[src/rtl/dynamixel_pkg.sv]
// Shared Dynamixel Protocol 2.0 definitions: framing constants, parser
// state encoding and the CRC-16 byte update used by the transmitters too.
package dynamixel_pkg;

    localparam logic [7:0] HDR1            = 8'hFF;
    localparam logic [7:0] HDR2            = 8'hFF;
    localparam logic [7:0] HDR3            = 8'hFD;
    localparam logic [7:0] RSV             = 8'h00;
    localparam logic [7:0] INST_STATUS     = 8'h55;
    localparam logic [7:0] INST_SYNC_WRITE = 8'h83;

    localparam logic [15:0] CRC_POLY = 16'h8005;

    // Status packet parser states, in packet byte order.
    typedef enum logic [3:0] {
        ST_H1,
        ST_H2,
        ST_H3,
        ST_RSV,
        ST_ID,
        ST_LEN_L,
        ST_LEN_H,
        ST_INSTR,
        ST_ERR,
        ST_PARAM,
        ST_CRC_L,
        ST_CRC_H
    } rx_state_e;

    // CRC-16 (poly 0x8005, no reflection), one byte folded in MSB first.
    function automatic logic [15:0] crc16(input logic [15:0] crc_in,
                                          input logic [7:0]  data_in);
        logic [15:0] c;
        c = crc_in ^ {data_in, 8'h00};
        for (int i = 0; i < 8; i++) begin
            c = c[15] ? ((c << 1) ^ CRC_POLY) : (c << 1);
        end
        return c;
    endfunction

endpackage

[src/rtl/dynamixel_crc16.sv]
// Per-byte CRC-16 accumulator. clear alone zeroes the register; clear
// together with enable restarts the CRC from zero with data_in folded in,
// so a header hunt can restart on a fresh FF without losing that byte.
module dynamixel_crc16
    import dynamixel_pkg::*;
(
    input  logic        clock,
    input  logic        reset,
    input  logic        clear,
    input  logic        enable,
    input  logic [7:0]  data_in,
    output logic [15:0] crc
);

    logic [15:0] crc_d;
    logic [15:0] crc_q;

    // Next CRC value from the clear/enable controls.
    always_comb begin
        // NOTE: default first so every path assigns crc_d and no latch is inferred.
        crc_d = crc_q;
        if (enable) begin
            crc_d = crc16(clear ? 16'h0000 : crc_q, data_in);
        end else if (clear) begin
            crc_d = 16'h0000;
        end
    end

    // CRC register with synchronous reset.
    always_ff @(posedge clock) begin
        // NOTE: non-blocking assignments so all flops update from pre-edge values.
        if (reset) begin
            crc_q <= 16'h0000;
        end else begin
            crc_q <= crc_d;
        end
    end

    assign crc = crc_q;

endmodule

[src/rtl/dynamixel_status_rx.sv]
// Dynamixel 2.0 Status packet receiver: header hunt, byte de-stuffing,
// CRC-16 check and a registered single-cycle result or error strobe.
module dynamixel_status_rx
    import dynamixel_pkg::*;
#(
    parameter int timeout_clocks = 10000
) (
    input  logic        clock,
    input  logic        reset,
    input  logic        rx_valid,
    input  logic [7:0]  rx_byte,
    output logic        packet_valid,
    output logic [7:0]  packet_id,
    output logic [7:0]  packet_error,
    output logic [15:0] param_count,
    output logic [31:0] data,
    output logic        crc_error,
    output logic        format_error,
    output logic        timeout
);

    localparam int TO_W = $clog2(timeout_clocks + 1);
    localparam logic [TO_W-1:0] TO_LAST = TO_W'(timeout_clocks - 1);

    rx_state_e   state_d, state_q;
    logic [15:0] rem_d, rem_q;          // counted bytes left, CRC included
    logic [15:0] len_d, len_q;          // LEN field of the packet in flight
    logic [7:0]  len_lo_d, len_lo_q;
    logic [7:0]  id_acc_d, id_acc_q;
    logic [7:0]  err_acc_d, err_acc_q;
    logic [31:0] data_acc_d, data_acc_q;
    logic [2:0]  idx_d, idx_q;          // de-stuffed param index, saturates at 4
    logic [23:0] hist_d, hist_q;        // last three raw body bytes
    logic [7:0]  crc_lo_d, crc_lo_q;
    logic [TO_W-1:0] to_cnt_d, to_cnt_q;

    logic        packet_valid_d, packet_valid_q;
    logic        crc_error_d, crc_error_q;
    logic        format_error_d, format_error_q;
    logic        timeout_d, timeout_q;
    logic [7:0]  packet_id_d, packet_id_q;
    logic [7:0]  packet_error_d, packet_error_q;
    logic [15:0] param_count_d, param_count_q;
    logic [31:0] data_d, data_q;

    logic        crc_clear;
    logic        crc_en;
    logic [15:0] crc_value;
    logic [15:0] rem_dec;
    logic        stuff_byte;

    dynamixel_crc16 u_crc (
        .clock   (clock),
        .reset   (reset),
        .clear   (crc_clear),
        .enable  (crc_en),
        .data_in (rx_byte),
        .crc     (crc_value)
    );

    // Parser next-state, counters, capture and result/pulse generation.
    always_comb begin
        state_d        = state_q;
        rem_d          = rem_q;
        len_d          = len_q;
        len_lo_d       = len_lo_q;
        id_acc_d       = id_acc_q;
        err_acc_d      = err_acc_q;
        data_acc_d     = data_acc_q;
        idx_d          = idx_q;
        hist_d         = hist_q;
        crc_lo_d       = crc_lo_q;
        to_cnt_d       = to_cnt_q;
        packet_valid_d = 1'b0;
        crc_error_d    = 1'b0;
        format_error_d = 1'b0;
        timeout_d      = 1'b0;
        packet_id_d    = packet_id_q;
        packet_error_d = packet_error_q;
        param_count_d  = param_count_q;
        data_d         = data_q;
        crc_clear      = 1'b0;
        crc_en         = 1'b0;

        rem_dec    = rem_q - 16'd1;
        stuff_byte = (state_q == ST_PARAM) && (hist_q == {HDR1, HDR2, HDR3})
                     && (rx_byte == HDR3);

        if (rx_valid) begin
            to_cnt_d = '0;
            case (state_q)
                ST_H1: begin
                    // A fresh FF restarts the CRC with itself as first byte.
                    crc_clear = 1'b1;
                    if (rx_byte == HDR1) begin
                        crc_en  = 1'b1;
                        state_d = ST_H2;
                    end
                end
                ST_H2: begin
                    if (rx_byte == HDR2) begin
                        crc_en  = 1'b1;
                        state_d = ST_H3;
                    end else begin
                        crc_clear = 1'b1;
                        state_d   = ST_H1;
                    end
                end
                ST_H3: begin
                    // Extra FFs keep the last two as the header; CRC already
                    // holds exactly FF FF, so it is left untouched.
                    if (rx_byte == HDR3) begin
                        crc_en  = 1'b1;
                        state_d = ST_RSV;
                    end else if (rx_byte != HDR2) begin
                        crc_clear = 1'b1;
                        state_d   = ST_H1;
                    end
                end
                ST_RSV: begin
                    if (rx_byte == RSV) begin
                        crc_en  = 1'b1;
                        state_d = ST_ID;
                    end else begin
                        format_error_d = 1'b1;
                        crc_clear      = 1'b1;
                        state_d        = ST_H1;
                    end
                end
                ST_ID: begin
                    crc_en   = 1'b1;
                    id_acc_d = rx_byte;
                    hist_d   = '0;
                    state_d  = ST_LEN_L;
                end
                ST_LEN_L: begin
                    crc_en   = 1'b1;
                    len_lo_d = rx_byte;
                    state_d  = ST_LEN_H;
                end
                ST_LEN_H: begin
                    if ({rx_byte, len_lo_q} < 16'd4) begin
                        format_error_d = 1'b1;
                        crc_clear      = 1'b1;
                        state_d        = ST_H1;
                    end else begin
                        crc_en  = 1'b1;
                        rem_d   = {rx_byte, len_lo_q};
                        len_d   = {rx_byte, len_lo_q};
                        state_d = ST_INSTR;
                    end
                end
                ST_INSTR: begin
                    if (rx_byte != INST_STATUS) begin
                        format_error_d = 1'b1;
                        crc_clear      = 1'b1;
                        state_d        = ST_H1;
                    end else begin
                        crc_en  = 1'b1;
                        rem_d   = rem_dec;
                        hist_d  = {hist_q[15:0], rx_byte};
                        state_d = ST_ERR;
                    end
                end
                ST_ERR: begin
                    crc_en     = 1'b1;
                    err_acc_d  = rx_byte;
                    rem_d      = rem_dec;
                    hist_d     = {hist_q[15:0], rx_byte};
                    data_acc_d = '0;
                    idx_d      = '0;
                    state_d    = (rem_dec == 16'd2) ? ST_CRC_L : ST_PARAM;
                end
                ST_PARAM: begin
                    crc_en = 1'b1;
                    if (stuff_byte) begin
                        // Stuffing FD: covered by the CRC, otherwise invisible.
                        hist_d = '0;
                    end else begin
                        rem_d  = rem_dec;
                        hist_d = {hist_q[15:0], rx_byte};
                        if (idx_q < 3'd4) begin
                            data_acc_d[{idx_q[1:0], 3'b000} +: 8] = rx_byte;
                            idx_d = idx_q + 3'd1;
                        end
                        if (rem_dec == 16'd2) begin
                            state_d = ST_CRC_L;
                        end
                    end
                end
                ST_CRC_L: begin
                    crc_lo_d = rx_byte;
                    state_d  = ST_CRC_H;
                end
                ST_CRC_H: begin
                    crc_clear = 1'b1;
                    state_d   = ST_H1;
                    if ({rx_byte, crc_lo_q} == crc_value) begin
                        packet_valid_d = 1'b1;
                        packet_id_d    = id_acc_q;
                        packet_error_d = err_acc_q;
                        param_count_d  = len_q - 16'd4;
                        data_d         = data_acc_q;
                    end else begin
                        crc_error_d = 1'b1;
                    end
                end
                default: begin
                    crc_clear = 1'b1;
                    state_d   = ST_H1;
                end
            endcase
        end else if (state_q != ST_H1) begin
            // A byte in the same cycle always wins, so only idle cycles count.
            if (to_cnt_q == TO_LAST) begin
                timeout_d = 1'b1;
                crc_clear = 1'b1;
                to_cnt_d  = '0;
                state_d   = ST_H1;
            end else begin
                to_cnt_d = to_cnt_q + 1'b1;
            end
        end
    end

    // State, working registers and registered outputs.
    always_ff @(posedge clock) begin
        if (reset) begin
            state_q        <= ST_H1;
            rem_q          <= '0;
            len_q          <= '0;
            len_lo_q       <= '0;
            id_acc_q       <= '0;
            err_acc_q      <= '0;
            data_acc_q     <= '0;
            idx_q          <= '0;
            hist_q         <= '0;
            crc_lo_q       <= '0;
            to_cnt_q       <= '0;
            packet_valid_q <= 1'b0;
            crc_error_q    <= 1'b0;
            format_error_q <= 1'b0;
            timeout_q      <= 1'b0;
            packet_id_q    <= '0;
            packet_error_q <= '0;
            param_count_q  <= '0;
            data_q         <= '0;
        end else begin
            state_q        <= state_d;
            rem_q          <= rem_d;
            len_q          <= len_d;
            len_lo_q       <= len_lo_d;
            id_acc_q       <= id_acc_d;
            err_acc_q      <= err_acc_d;
            data_acc_q     <= data_acc_d;
            idx_q          <= idx_d;
            hist_q         <= hist_d;
            crc_lo_q       <= crc_lo_d;
            to_cnt_q       <= to_cnt_d;
            packet_valid_q <= packet_valid_d;
            crc_error_q    <= crc_error_d;
            format_error_q <= format_error_d;
            timeout_q      <= timeout_d;
            packet_id_q    <= packet_id_d;
            packet_error_q <= packet_error_d;
            param_count_q  <= param_count_d;
            data_q         <= data_d;
        end
    end

    assign packet_valid = packet_valid_q;
    assign crc_error    = crc_error_q;
    assign format_error = format_error_q;
    assign timeout      = timeout_q;
    assign packet_id    = packet_id_q;
    assign packet_error = packet_error_q;
    assign param_count  = param_count_q;
    assign data         = data_q;

endmodule

[config.mk]
export PLATFORM = ihp-sg13g2
export DESIGN_NAME = dynamixel_status_rx
export DESIGN_NICKNAME = d
export VERILOG_FILES = /design/src/rtl/dynamixel_pkg.sv /design/src/rtl/dynamixel_crc16.sv /design/src/rtl/dynamixel_status_rx.sv
export SDC_FILE = /design/constraint.sdc
export NUM_CORES = 1
export LEC_CHECK = 0
export BUFFER_PORTS_ARGS = -buffer_cell sg13g2_buf_2
export CAP_MARGIN = 20
export CORE_ASPECT_RATIO = 1.1
export CORE_MARGIN = 24
export CORE_UTILIZATION = 58
export CTS_BUF_LIST = sg13g2_buf_4
export DETAILED_ROUTE_END_ITERATION = 12
export GPL_TIMING_DRIVEN = 0
export PLACE_DENSITY = 0.81
export SYNTH_ARGS = -nofsm -noshare
export SYNTH_HDL_FRONTEND = slang
export SYNTH_HIERARCHICAL = 1
export SYNTH_SLANG_ARGS = --single-unit
[constraint.sdc]
create_clock -name clock -period 3.3 [get_ports clock]
set_input_delay 0.33 -clock clock [delete_from_list [all_inputs] [get_ports clock]]
set_output_delay 0.33 -clock clock [all_outputs]
set_load 0.05 [all_outputs]
# Word level (Yosys, flattened, before mapping)
# Index checks and enable logic that the tools add are counted.
dict set report op_classes {
  order_cmp 2
  muxes 59
  n_addsub 5
  n_bitwise 12
  n_eq_ne 27
  n_reduce_logical 26
  shifts 2
}
# cell count
set op_table {}
lappend op_table {{2-to-1 mux 16 bit} 13}
lappend op_table {{one-hot mux 24 bit (4 select lines)} 1}
lappend op_table {{2-to-1 mux 32 bit} 2}
lappend op_table {{one-hot mux 16 bit (4 select lines)} 1}
lappend op_table {{one-hot mux 32 bit (2 select lines)} 1}
lappend op_table {{2-to-1 mux 24 bit} 2}
lappend op_table {{one-hot mux 4 bit (11 select lines)} 1}
lappend op_table {{2-to-1 mux 4 bit} 9}
lappend op_table {{bitwise mux 32 bit} 1}
lappend op_table {{variable shift 8 x 7 -> 32 bit (first input constant)} 1}
lappend op_table {{variable part select 8 x 7 -> 32 bit} 1}
lappend op_table {{equality test 24 bit (second input constant)} 1}
lappend op_table {{NOT 3 bit} 8}
lappend op_table {{2-to-1 mux 1 bit} 17}
lappend op_table {{equality test 16 bit} 1}
lappend op_table {{equality test 16 x 2 -> 1 bit (second input constant)} 1}
lappend op_table {{equality test 4 x 3 -> 1 bit (second input constant)} 4}
lappend op_table {{equality test 4 bit (second input constant)} 4}
lappend op_table {{equality test 8 bit (second input constant)} 2}
lappend op_table {{less-than comparator 16 x 3 -> 1 bit (second input constant)} 1}
lappend op_table {{subtractor 16 x 1 -> 16 bit (second input constant)} 1}
lappend op_table {{subtractor 16 x 3 -> 16 bit (second input constant)} 1}
lappend op_table {{bitwise XOR 16 bit} 1}
lappend op_table {{adder 14 x 1 -> 14 bit (second input constant)} 1}
lappend op_table {{other kinds (34)} 57}
dict set report totals {
  elab_cells 153
  reg_bits 225
  output_inout_bits 68
}

# Depth between registers and ports, before layout
# Gate-level depths: netlist (run 1).
dict set report depth {
  ltp_word 24
  mapped_depth 14
  mapped_depth_nobuf 12
}

# Cells and area by module
# Netlist (run 1), hierarchy kept.
# mod area_each_um2 cells_each n_inst
set modules_own_cells {}
lappend modules_own_cells {dynamixel_status_rx 19404.0 1172 1}
lappend modules_own_cells {dynamixel_crc16 2055.5 138 1}

# Least setup slack after synthesis (run 1)
# No wires, ideal clock.
dict set report synth_path {
  path_kind {input-to-reg}
  from {input rx_byte[1]}
  to {register u_crc.crc_q[15] (netlist: u_crc/crc[15])}
  arrival_ns 2.031
  setup_ns 0.122
  stages 14
  required_time_ns 3.178
  path_slack_ns 1.147
  cell_sequence {buf_8 > nor4_2 > and4_1 > buf_8 > a221oi_1 > or3_1 > nand2_1 > a21o_1 > inv_1 > nand3_1 > nand4_1 > and4_2 > or4_2 > nand4_1}
}
dict set report synth_via {
  elab_chain_cells 17
}
# item line_no
set synth_lines {}
lappend synth_lines {{start: declaration} dynamixel_status_rx.sv:11} ;# input logic [7:0] rx_byte,
lappend synth_lines {{parallel branches: the longest is 3 deep, another holds less-than comparator 16 x 3 -> 1 bit} -}
lappend synth_lines {{one-hot mux 1 bit (6 select lines) (*)} dynamixel_status_rx.sv:91} ;# case (state_q)
lappend synth_lines {{2-to-1 mux 1 bit (*)} dynamixel_status_rx.sv:89} ;# if (rx_valid) begin
lappend synth_lines {{named net crc_clear} dynamixel_status_rx.sv:46} ;# logic crc_clear;
lappend synth_lines {{2-to-1 mux 16 bit (*)} -}
lappend synth_lines {{bitwise XOR 16 bit} dynamixel_pkg.sv:34} ;# c = crc_in ^ {data_in, 8'h00};
lappend synth_lines {{2-to-1 mux 16 bit / NOT 3 bit (equally long branches) (7 in series)} -}
lappend synth_lines {{NOT 3 bit (no line) / 2-to-1 mux 16 bit (equally long branches)} -}
lappend synth_lines {{2-to-1 mux 16 bit} dynamixel_pkg.sv:36} ;# c = c[15] ? ((c << 1) ^ CRC_POLY) : (c << 1);
lappend synth_lines {{2-to-1 mux 16 bit (*)} dynamixel_crc16.sv:22} ;# if (enable) begin
lappend synth_lines {{end signal: assignment} dynamixel_crc16.sv:35} ;# crc_q <= crc_d;
lappend synth_lines {{end: declaration} dynamixel_crc16.sv:16} ;# logic [15:0] crc_q;
# Mark *: on every way through the listed nets, which the timed path passes.
# A chain may end at the register's enable or synchronous reset.

# Worst setup path in the final report (run 1)
dict set report layout_path {
  from {register state_q[0]}
  to {register u_crc.crc_q[1] (netlist: u_crc/crc[1])}
}
dict set report layout_via {
  elab_chain_cells 16
}
# item line_no
set layout_lines {}
lappend layout_lines {{start: declaration} dynamixel_status_rx.sv:25} ;# rx_state_e state_d, state_q;
lappend layout_lines {{start signal: assignment} dynamixel_status_rx.sv:249} ;# state_q <= state_d;
lappend layout_lines {{equality test 4 bit / equality test 4 x 3 -> 1 bit (equally long branches)} dynamixel_status_rx.sv:91}
lappend layout_lines {{OR reduction 5 bit (no line)} -}
lappend layout_lines {{one-hot mux 1 bit (6 select lines)} dynamixel_status_rx.sv:91}
lappend layout_lines {{2-to-1 mux 1 bit (*)} dynamixel_status_rx.sv:89}
lappend layout_lines {{named net crc_clear} dynamixel_status_rx.sv:46}
lappend layout_lines {{2-to-1 mux 16 bit (*)} -}
lappend layout_lines {{bitwise XOR 16 bit} dynamixel_pkg.sv:34}
lappend layout_lines {{2-to-1 mux 16 bit / NOT 3 bit (equally long branches) (5 in series)} -}
lappend layout_lines {{NOT 3 bit (no line) / 2-to-1 mux 16 bit (equally long branches)} -}
lappend layout_lines {{2-to-1 mux 16 bit (3 in series)} dynamixel_pkg.sv:36}
lappend layout_lines {{2-to-1 mux 16 bit (*)} dynamixel_crc16.sv:22}
# Mark *: on every way through the listed nets, which the timed path passes. The rest lies on a longest branch.

==> flow_metrics.py, run 1 <==
metrics = {
    "drt": {
        "wl_metal4_um": 3047,
        "route.detailed.drc": 0,
        "drt_first_iter_violations": 655,
        "dr.pass1.iters": 4,
        "metal3_layer_wire_length_in_the_routed_design_um": 18370,
        "avgViaCountPerCell": 5.918,
        "routed-via-count": 10410,
        "antenna_left": 0,
        "drt-total-wl_um": 44860,
        "detail_route.wirelength.metal2_um": 23400,
        "route.detailed.wl_per_inst_um": 25.50,
    },
    "floorplan": {
        "dieArea_um2": 57790,
        "core_um2": 36040,
        "placement_rows": 52,
        "num_io_pins": 79,
        "die_w_um": 231.4,
        "initial_core_util_pct": 59.54,
        "well_tap_count": 0,
        "die_height_um": 249.7,
    },
    "setup_path": {
        "cp.required_ps": 3530,
        "largest_fanout_of_any_net_on_the_critical_path": 8,
        "worst-path-buf-inv": 10,
        "cp_top_family": "buffers and inverters",
        "critPathCaptureType": "flip-flop",
        "crit_top_cell": "sg13g2_buf_1",
        "critical_path_start_end_classification": "reg -> reg",
        "timing.critical_path.arrival_ps": 3180,
        "critPathSlowestCell": "sg13g2_nor2_1",
        "critical_path.max_stage_delay_ps": 340,
        "cp_cell_sequence": "buf_8, buf_1, buf_1, buf_1, buf_1, buf_1, a221oi_1, o21ai_1, nand2_1, a21o_1, buf_2, buf_1, buf_1, buf_1, nor2_1, nand3_1, o21ai_1",
        "cp-start-kind": "flip-flop",
    },
    "placed_design": {
        "gp_routability_congestion": 0.5216,
        "detailedPlacementHpwl_um": 35220,
        "numPortBuffers": 77,
        "preCtsSetupSlack_ps": 190.0,
    },
    "timing": {
        "layout_worst_path_cycle_share_pct": 89.15,
        "timing.final.hold_violations": 0,
        "fmax_mhz": 339.9,
        "min_period_ps": 2942,
        "grt_setup_unrepaired": "no",
        "worst_clock_skew_ps": 26.14,
        "final.setup.worst_slack_ps": 358.1,
        "max_slew.worst_pin.slew_ps": 368.5,
        "finalSetupViolations": 0,
        "fin_setup_tns_ps": 0,
        "timing.final.max_slew_violations": 0,
        "timing.slew.headroom_pct": 85.30,
        "number_of_max_fanout_violations_in_the_final_report": 0,
    },
    "power": {
        "p_seq_share_pct": 67.2,
        "power.leakage_nw": 783.9,
        "switching_share_pct": 19.57,
        "share_comb_of_total_power_pct": 11.0,
        "power.switching_mw": 1.102,
        "p_int_mw": 4.530,
        "powerDensity_nw_per_um2": 223.6,
        "power.ir.vdd_worst_uv": 4144,
        "p_clk_share_pct": 21.8,
    },
    "clocking": {
        "cts_resized": 0,
        "tritoncts": "done",
        "tritoncts_num_sinks": 225,
        "postCtsSetupRepairBufs": 0,
        "clkSlewWorstSetupHoldPaths_ps": 50,
        "clkLatencyLatePin_ps": 390,
        "clk_root_buffer_cell": "sg13g2_buf_4",
        "clock_tree.htree_level_count": 3,
        "numCtsBuffers": 49,
        "cts.hold.buffers_added": 0,
        "clock_path_buffers": 3,
    },
    "hold_path": {
        "hp-class": "in -> reg",
    },
    "global_routing": {
        "grt_remaining_overflow": 0,
        "grt_pass1_vias": 10210,
        "grt.total_usage_pct": 10.17,
        "grt_start_max_net_pins": 9,
        "number_of_antenna_violations_at_the_first_check_in_global_routing": 0,
        "wire_length_of_the_first_global_routing_pass_um": 69480,
    },
    "yosys": {
        "seq_area_frac_synth_pct": 51.36,
        "yosysTopAreaCellShare_pct": 51.36,
        "netlist_area_um2": 21460,
        "synth_largest_area_cell": "sg13g2_dfrbpq_1",
        "synthTopCellsByArea": "sg13g2_dfrbpq_1 51%, sg13g2_nand2_1 8.2%, sg13g2_a21oi_1 5.3%, sg13g2_nor2_1 2.9%, sg13g2_xnor2_1 2.7%",
        "synthCells": 1310,
        "ys_dominant_reg_cell": "sg13g2_dfrbpq_1",
        "synth-warning-count": 4,
        "ys_seq_elements": 225,
        "syn_area_per_cell_um2": 16.38,
        "synthDistinctLibCells": 40,
        "most_used_standard_cell_by_instance_count_after_synthesis": "sg13g2_nand2_1",
        "synth_common_cells": "242 x sg13g2_nand2_1, 225 x sg13g2_dfrbpq_1, 125 x sg13g2_a21oi_1, 87 x sg13g2_nor2_1, 58 x sg13g2_buf_1",
    },
    "run_status": {
        "status": "finished clean",
    },
    "run": {
        "maxCapViolations": 0,
    },
    "layout": {
        "finalNetCount": 1753,
        "insertedDiodeCount": 0,
        "fraction_of_layout_instances_using_a_drive_strength_above_1_pct": 12.11,
        "flow.area_growth_from_synthesis_pct": 17.38,
    },
}
==> layout make-up <==
| type | count | area, um^2 |
|---|---|---|
| Clock buffer | 49 | 711.2 |
| Fill cell | 1771 | 10850 |
| Clock inverter | 19 | 114.3 |
| Tie cell | 225 | 1633 |
| Inverter | 24 | 130.6 |
| Timing Repair Buffer | 158 | 1286 |
| Buffer | 114 | 1207 |
| Multi-Input combinational cell | 945 | 9087 |
| Sequential cell | 225 | 11020 |
==> path summary, 6_finish.rpt <==
check | start | cells past startpoint | end | slack [ps]
worst min-delay path | reset | 2 | u_crc/crc[11]$_SDFF_PP0_ | 130
worst max register to register | state_q[0]$_SDFFE_PP0P_ | 17 | u_crc/crc[1]$_SDFF_PP0_ | 360
worst min register to register | data_acc_q[21]$_SDFFE_PP0P_ | 2 | data[21]$_SDFFE_PP0P_ | 290
worst max-delay path | state_q[0]$_SDFFE_PP0P_ | 17 | u_crc/crc[1]$_SDFF_PP0_ | 360
==> cell usage in the layout, fill, tap and decap left out, drive strengths merged, types with 12 or more instances in the layout <==
cell | netlist | routed
nor3 | 48 | 48
or2 | 12 | 12
a21o | 26 | 26
nand3 | 37 | 37
xor2 | 23 | 23
xnor2 | 40 | 40
nor4 | 22 | 22
tiehi | 2 | 225
a22oi | 33 | 33
a21oi | 137 | 137
nor2 | 88 | 88
nand3b | 25 | 25
and2 | 19 | 19
nand2 | 242 | 242
inv | 24 | 43
dfrbpq | 225 | 225
o21ai | 54 | 54
nand2b | 37 | 37
mux2 | 14 | 14
nand4 | 27 | 27
nor2b | 29 | 29
buf | 114 | 321
==> logic make-up after synthesis <==
family                 Yosys count  share of synthesized area [%]
AO/OA/AOI/OAI                  256                          11.99
other                            2                        0.06764
flip-flops                     225                          51.36
multiplexers                    14                          1.184
AND/OR/NAND/NOR                612                          24.90
buffers and inverters          138                          6.231
XOR/XNOR                        63                          4.261
==> state kept, by name (all words and copies together) (netlist names), 14 cells and up <==
name and cells:
hist_q 24, to_cnt_q 14, param_count 16, rem_q 16, u_crc/crc 16, data 32
data_acc_q 32, len_q 16
==> stage by stage <==
step	std cells	hold WS [ps]	utilization, %	instance area, um^2	power, mW
after global placement	1610	278.8	65.97	23780	4.386
after detailed placement	1691	281.0	67.60	24370	4.432
after global routing	1759	99.94	69.90	25190	5.797
after CTS	1759	119.7	69.90	25190	5.618
after floorplan	1533	264.6	-	23080	4.243
final	1759	134.6	69.90	25190	5.633
==> routing by layer <==
metal	track usage (%)	part of all wire, %
Metal5	0	0.11
Metal4	0.7074	6.8
Metal3	14.64	41
Metal2	26.88	52
==> power by group through the flow <==
stage	sequential, mW	clock (mW)	combinational, mW
6_report	3.78	1.23	0.621
5_1_grt	3.78	1.34	0.675
4_1_cts	3.78	1.23	0.603
3_5_place_dp	3.83	0	0.599
3_3_place_gp	3.83	0	0.555
2_1_floorplan	3.82	0	0.420
No activity file was read; power rests on OpenSTA's default activity.
==> run 2: changes to the inputs <==
--- a/config.mk
+++ b/config.mk
@@ -9,11 +9,11 @@
 export CAP_MARGIN = 20
 export CORE_ASPECT_RATIO = 1.1
 export CORE_MARGIN = 24
-export CORE_UTILIZATION = 58
+export CORE_UTILIZATION = 45
 export CTS_BUF_LIST = sg13g2_buf_4
 export DETAILED_ROUTE_END_ITERATION = 12
 export GPL_TIMING_DRIVEN = 0
-export PLACE_DENSITY = 0.81
+export PLACE_DENSITY = 0.66
 export SYNTH_ARGS = -nofsm -noshare
 export SYNTH_HDL_FRONTEND = slang
 export SYNTH_HIERARCHICAL = 1
==> run 2 against run 1 <==
Global-route usage fell by 1.6 points. Final area about the same. Fmax shrank 2.3%. Largest cell class unchanged. Highest routed layer unchanged.
==> flow_metrics.py, run 2 (synthesis results as in run 1) <==
metrics = {
    "run_status": {
        "status": "finished clean",
    },
    "clocking": {
        "clk_root_buffer_cell": "sg13g2_buf_4",
        "numCtsBuffers": 49,
        "clkSlewWorstSetupHoldPaths_ps": 50,
        "postCtsSetupRepairBufs": 0,
        "tritoncts": "done",
        "clock_tree.htree_level_count": 3,
        "cts.hold.buffers_added": 0,
        "cts_resized": 0,
        "clkLatencyLatePin_ps": 390,
        "clock_path_buffers": 3,
        "tritoncts_num_sinks": 225,
    },
    "layout": {
        "fraction_of_layout_instances_using_a_drive_strength_above_1_pct": 12.10,
        "final_core_util_pct": 54.36,
        "commonest_non_fill_non_tap_cell_in_the_layout": "sg13g2_nand2_1",
        "stdcell_count": 1761,
        "finalNetCount": 1753,
        "insertedDiodeCount": 0,
        "nFillCells": 2643,
        "layout_common_cells": "242 x sg13g2_nand2_1, 225 x sg13g2_dfrbpq_1, 225 x sg13g2_tiehi",
        "flow.area_growth_from_synthesis_pct": 17.42,
    },
    "timing": {
        "layout_worst_path_cycle_share_pct": 91.25,
        "timing.final.max_slew_violations": 0,
        "fin_setup_tns_ps": 0,
        "worst_clock_skew_ps": 23.09,
        "timing.final.hold_violations": 0,
        "number_of_max_fanout_violations_in_the_final_report": 0,
        "fmax_mhz": 332.1,
        "timing.slew.headroom_pct": 83.64,
        "hold-worst-slack_ps": 129.4,
        "final.setup.worst_slack_ps": 288.7,
        "max_slew.worst_pin.slew_ps": 410.2,
        "finalSetupViolations": 0,
        "min_period_ps": 3011,
        "grt_setup_unrepaired": "no",
    },
    "floorplan": {
        "core_um2": 46350,
        "well_tap_count": 0,
        "die_height_um": 277.0,
        "initial_core_util_pct": 46.30,
        "dieArea_um2": 70980,
        "placement_rows": 59,
        "num_io_pins": 79,
        "die_w_um": 256.2,
    },
    "setup_path": {
        "critPathLaunch": "state_q[0]$_SDFFE_PP0P_",
        "cp.required_ps": 3550,
        "timing.critical_path.arrival_ps": 3270,
        "rr_startpoint": "state_q[0]$_SDFFE_PP0P_",
        "largest_fanout_of_any_net_on_the_critical_path": 8,
        "cp-start-kind": "flip-flop",
        "critical_path_start_end_classification": "reg -> reg",
        "critPathCaptureType": "flip-flop",
    },
    "drt": {
        "routed-via-count": 10240,
        "antenna_left": 0,
        "avgViaCountPerCell": 5.817,
        "dr.pass1.iters": 4,
        "drt-total-wl_um": 46470,
        "route.detailed.drc": 0,
        "drt_first_iter_violations": 679,
        "route.detailed.wl_per_inst_um": 26.39,
    },
    "global_routing": {
        "number_of_antenna_violations_at_the_first_check_in_global_routing": 0,
        "grt.total_usage_pct": 8.575,
        "grt_remaining_overflow": 0,
        "wire_length_of_the_first_global_routing_pass_um": 70500,
        "grt_start_max_net_pins": 9,
        "grt_pass1_vias": 10190,
    },
    "placed_design": {
        "place.detailed.instances": 1691,
        "detailedPlacementHpwl_um": 36140,
        "numPortBuffers": 77,
        "gp_routability_congestion": 0.5033,
        "preCtsSetupSlack_ps": 124.6,
    },
    "hold_path": {
        "hp-class": "in -> reg",
        "min-delay-start": "reset",
    },
    "power": {
        "powerDensity_nw_per_um2": 224.3,
        "power.ir.vdd_worst_uv": 10030,
        "power.leakage_nw": 1414,
    },
    "run": {
        "maxCapViolations": 0,
    },
}
run 2: cell types whose count changed in the layout (fill, tap and decap cells not counted):
cell	before	now
sg13g2_inv_2	3	4
sg13g2_inv_1	39	41
sg13g2_inv_4	1	0
run 2: worst max-delay path, stage by stage (launching register included):
cell             delay [ps]
sg13g2_dfrbpq_1         190
sg13g2_buf_8             70
sg13g2_buf_1            180
sg13g2_buf_1            150
sg13g2_buf_1            220
sg13g2_buf_1            150
sg13g2_buf_1            210
sg13g2_a221oi_1         120
sg13g2_o21ai_1          110
sg13g2_nand2_1           70
sg13g2_a21o_1           180
sg13g2_buf_2            120
sg13g2_buf_1            160
sg13g2_buf_1            120
sg13g2_buf_1            170
sg13g2_nor2_1           370
sg13g2_a22oi_1          170
sg13g2_nor2_1           100
run 2: final cells by class:
type	instances	area (um^2)	share of cell area [%]
inverter	24	130.6	0.5184
buffer	114	1207	4.788
timing repair buffer	158	1286	5.105
tie	225	1633	6.480
clock inverter	21	121.6	0.4824
clock buffer	49	711.2	2.823
multi-input combinational	945	9087	36.06
sequential	225	11020	43.74
run 2: path summary, 6_finish.rpt:
| kind | depth (start not counted) | slack [ps] | to |
|---|---|---|---|
| max | 17 | 290 | u_crc/crc[6]$_SDFF_PP0_ |
| min | 2 | 130 | u_crc/crc[12]$_SDFF_PP0_ |
| max reg2reg | 17 | 290 | u_crc/crc[6]$_SDFF_PP0_ |
| min reg2reg | 2 | 300 | data[20]$_SDFFE_PP0P_ |
run 2: metrics by stage:
step	power [mW]	area, um^2
floorplan	4.243	23080
global placement	4.395	23780
detailed placement	4.438	24370
CTS	5.653	25200
global route	5.851	25200
finish	5.651	25200
run 2: where the power goes:
part           total [mW]  internal [mW]  switching (mW)
logic               0.620          0.210           0.410
registers            3.78           3.75          0.0309
clock network        1.25          0.567           0.679
total                5.65           4.53            1.12
run 2: routing by layer:
| metal | up-vias | track usage [%] | wire length [um] |
|---|---|---|---|
| Metal1 | 5293 | - | - |
| Metal2 | 4641 | 20.99 | 23510 |
| Metal4 | 12 | 0.2986 | 1998 |
| Metal5 | - | 0 | 86 |
| Metal3 | 298 | 13.76 | 20870 |
==> run 3: changes to the inputs <==
--- a/config.mk
+++ b/config.mk
@@ -7,13 +7,15 @@
 export LEC_CHECK = 0
 export BUFFER_PORTS_ARGS = -buffer_cell sg13g2_buf_2
 export CAP_MARGIN = 20
-export CORE_ASPECT_RATIO = 1.1
+export CORE_ASPECT_RATIO = 0.9
 export CORE_MARGIN = 24
 export CORE_UTILIZATION = 45
 export CTS_BUF_LIST = sg13g2_buf_4
 export DETAILED_ROUTE_END_ITERATION = 12
+export GPL_ROUTABILITY_DRIVEN = 0
 export GPL_TIMING_DRIVEN = 0
 export PLACE_DENSITY = 0.66
+export SETUP_SLACK_MARGIN = 0.3
 export SYNTH_ARGS = -nofsm -noshare
 export SYNTH_HDL_FRONTEND = slang
 export SYNTH_HIERARCHICAL = 1
==> run 3 against run 2 <==
Wire length barely moved. Global-route usage shrank 0.051 points. Register-to-register slack improved by 190 ps. Sequential power about the same. Via count shrank 0.52%. Combinational power up 2%. Final cell count rose by 0.17%. First-iteration DRC count shrank 11%. Die area hardly changed. Final area rose by 0.14%. Largest power group unchanged.
==> flow_metrics.py, run 3 (synthesis results as in run 1) <==
metrics = {
    "global_routing": {
        "wire_length_of_the_first_global_routing_pass_um": 70930,
        "number_of_antenna_violations_at_the_first_check_in_global_routing": 0,
        "grt_pass1_vias": 10460,
        "grt_remaining_overflow": 0,
        "grt_start_max_net_pins": 9,
        "grt.total_usage_pct": 8.524,
    },
    "placed_design": {
        "placedInstanceArea_um2": 24370,
        "detailedPlacementHpwl_um": 36130,
        "numPortBuffers": 77,
        "preCtsSetupSlack_ps": 168.8,
    },
    "drt": {
        "avgViaCountPerCell": 5.777,
        "antenna_left": 0,
        "route.detailed.drc": 0,
        "dr.pass1.iters": 5,
        "route.detailed.wl_per_inst_um": 26.33,
        "drt_first_iter_violations": 603,
        "routed-via-count": 10190,
        "drt-total-wl_um": 46440,
    },
    "power": {
        "powerDensity_nw_per_um2": 224.8,
        "power.leakage_nw": 1442,
        "p_clk_share_pct": 22.1,
        "p_int_mw": 4.537,
        "share_comb_of_total_power_pct": 11.2,
        "switching_share_pct": 19.99,
        "power.switching_mw": 1.134,
        "p_seq_share_pct": 66.7,
        "power.ir.vdd_worst_uv": 8235,
    },
    "setup_path": {
        "critPathLaunch": "state_q[0]$_SDFFE_PP0P_",
        "critical_path_depth": 18,
        "critPathCaptureType": "flip-flop",
        "timing.critical_path.arrival_ps": 3100,
        "critical_path_start_end_classification": "reg -> reg",
        "cp_cell_sequence": "buf_8, buf_1, buf_1, buf_2, buf_1, buf_2, a221oi_1, o21ai_1, nand2_1, a21o_1, buf_2, buf_1, o21ai_1, nand4_1, a22oi_1, buf_1, o21ai_1, and3_1",
        "worst-path-buf-inv": 9,
        "crit_end": "u_crc/crc[0]$_SDFF_PP0_",
        "critPathSlowestCell": "sg13g2_nand4_1",
        "critical_path.max_stage_delay_ps": 210,
        "cp.required_ps": 3580,
        "ff2ff_setup_slack_ps": 480,
        "crit_top_cell": "sg13g2_buf_1",
        "cp-start-kind": "flip-flop",
        "largest_fanout_of_any_net_on_the_critical_path": 8,
        "cp_top_family": "buffers and inverters",
        "rr_startpoint": "state_q[0]$_SDFFE_PP0P_",
        "regToRegEndpoint": "u_crc/crc[0]$_SDFF_PP0_",
        "rr_worst_depth": 18,
    },
    "clocking": {
        "numCtsBuffers": 49,
        "clock_path_buffers": 3,
        "clk_root_buffer_cell": "sg13g2_buf_4",
        "tritoncts_num_sinks": 225,
        "clock_tree.htree_level_count": 3,
        "clkSlewWorstSetupHoldPaths_ps": 50,
        "tritoncts": "done",
        "cts.hold.buffers_added": 0,
        "clkLatencyLatePin_ps": 390,
    },
    "timing": {
        "fmax_mhz": 354.5,
        "timing.final.max_slew_violations": 0,
        "max_slew.worst_pin.slew_ps": 385.8,
        "finalSetupViolations": 0,
        "fin_setup_tns_ps": 0,
        "layout_worst_path_cycle_share_pct": 85.48,
        "min_period_ps": 2821,
        "timing.final.hold_violations": 0,
        "number_of_max_fanout_violations_in_the_final_report": 0,
        "timing.slew.headroom_pct": 84.61,
        "worst_clock_skew_ps": 10.45,
        "final.setup.worst_slack_ps": 479.0,
        "grt_setup_unrepaired": "no",
    },
    "layout": {
        "finalNetCount": 1755,
        "design_area_um2": 25230,
        "nFillCells": 2713,
        "flow.area_growth_from_synthesis_pct": 17.59,
        "layout_common_cells": "242 x sg13g2_nand2_1, 225 x sg13g2_dfrbpq_1, 225 x sg13g2_tiehi",
        "fraction_of_layout_instances_using_a_drive_strength_above_1_pct": 12.41,
        "commonest_non_fill_non_tap_cell_in_the_layout": "sg13g2_nand2_1",
        "insertedDiodeCount": 0,
    },
    "floorplan": {
        "dieArea_um2": 70990,
        "placement_rows": 54,
        "well_tap_count": 0,
        "initial_core_util_pct": 45.73,
        "die_height_um": 255.2,
        "num_io_pins": 79,
        "die_w_um": 278.2,
        "core_um2": 46930,
    },
    "run": {
        "maxCapViolations": 0,
    },
    "run_status": {
        "status": "finished clean",
    },
    "hold_path": {
        "hp-class": "in -> reg",
    },
}
[run 3: changes by cell type in the layout (fill, tap and decap cells not counted), sizes merged]
| cell | delta |
|---|---|
| buf | +2 |
| inv | +1 |
[run 3: timing repair]
item                                    in CTS  in global routing
setup buffers                                0                  2
endpoints found under the setup margin       0                 10
resized for setup                            0                  3
[run 3: power groups by stage]
stage / Clock (mW) / Combinational, mW / Sequential (mW)
2_1_floorplan: 0 / 0.420 / 3.82
3_3_place_gp: 0 / 0.564 / 3.83
3_5_place_dp: 0 / 0.610 / 3.83
4_1_cts: 1.27 / 0.612 / 3.78
5_1_grt: 1.38 / 0.694 / 3.78
6_report: 1.26 / 0.635 / 3.78
[run 3: routing by layer]
layer / share of wire, % / global-route usage, % / wire length (um)
Metal2: 49 / 19.78 / 22860
Metal3: 47 / 14.46 / 21820
Metal5: 0.42 / 0.1070 / 194
Metal4: 3.4 / 0.2478 / 1560
[run 3: worst register-to-register path, stage delays in order (launching register included)]
cell             delay, ps
sg13g2_dfrbpq_1        190
sg13g2_buf_8            80
sg13g2_buf_1           170
sg13g2_buf_1           170
sg13g2_buf_2           160
sg13g2_buf_1           160
sg13g2_buf_2           190
sg13g2_a221oi_1        110
sg13g2_o21ai_1         110
sg13g2_nand2_1          70
sg13g2_a21o_1          200
sg13g2_buf_2           120
sg13g2_buf_1           140
sg13g2_o21ai_1         160
sg13g2_nand4_1         210
sg13g2_a22oi_1         200
sg13g2_buf_1           130
sg13g2_o21ai_1          70
sg13g2_and3_1           90
[run 3: layout make-up]
| class | count | area (um^2) | area share (%) |
|---|---|---|---|
| multi-input combinational | 945 | 9090 | 36.02 |
| tie | 225 | 1633 | 6.471 |
| timing repair buffer | 160 | 1305 | 5.170 |
| sequential | 225 | 11020 | 43.68 |
| buffer | 114 | 1207 | 4.781 |
| inverter | 24 | 130.6 | 0.5177 |
| clock inverter | 22 | 136.1 | 0.5393 |
| clock buffer | 49 | 711.2 | 2.819 |
[run 3: through the flow]
stage | hold slack (ps) | power (mW) | utilization (%) | std cells
after floorplan | 264.6 | 4.243 | - | 1533
after global placement | 284.2 | 4.395 | 50.67 | 1610
after detailed placement | 286.8 | 4.442 | 51.92 | 1691
after CTS | 104.0 | 5.660 | 53.72 | 1762
after global routing | 86.55 | 5.858 | 53.77 | 1764
final | 119.5 | 5.672 | 53.77 | 1764
[run 3: worst min-delay path by stage]
stage | end | cells past startpoint | from
floorplan | idx_q[2]$_SDFFE_PP0P_ | 2 | idx_q[2]$_SDFFE_PP0P_
global placement | packet_error[2]$_SDFFE_PP0P_ | 2 | err_acc_q[2]$_SDFFE_PP0P_
detailed placement | data[28]$_SDFFE_PP0P_ | 2 | data[28]$_SDFFE_PP0P_
CTS | u_crc/crc[11]$_SDFF_PP0_ | 2 | reset
global route | u_crc/crc[11]$_SDFF_PP0_ | 2 | reset
finish | u_crc/crc[11]$_SDFF_PP0_ | 2 | reset
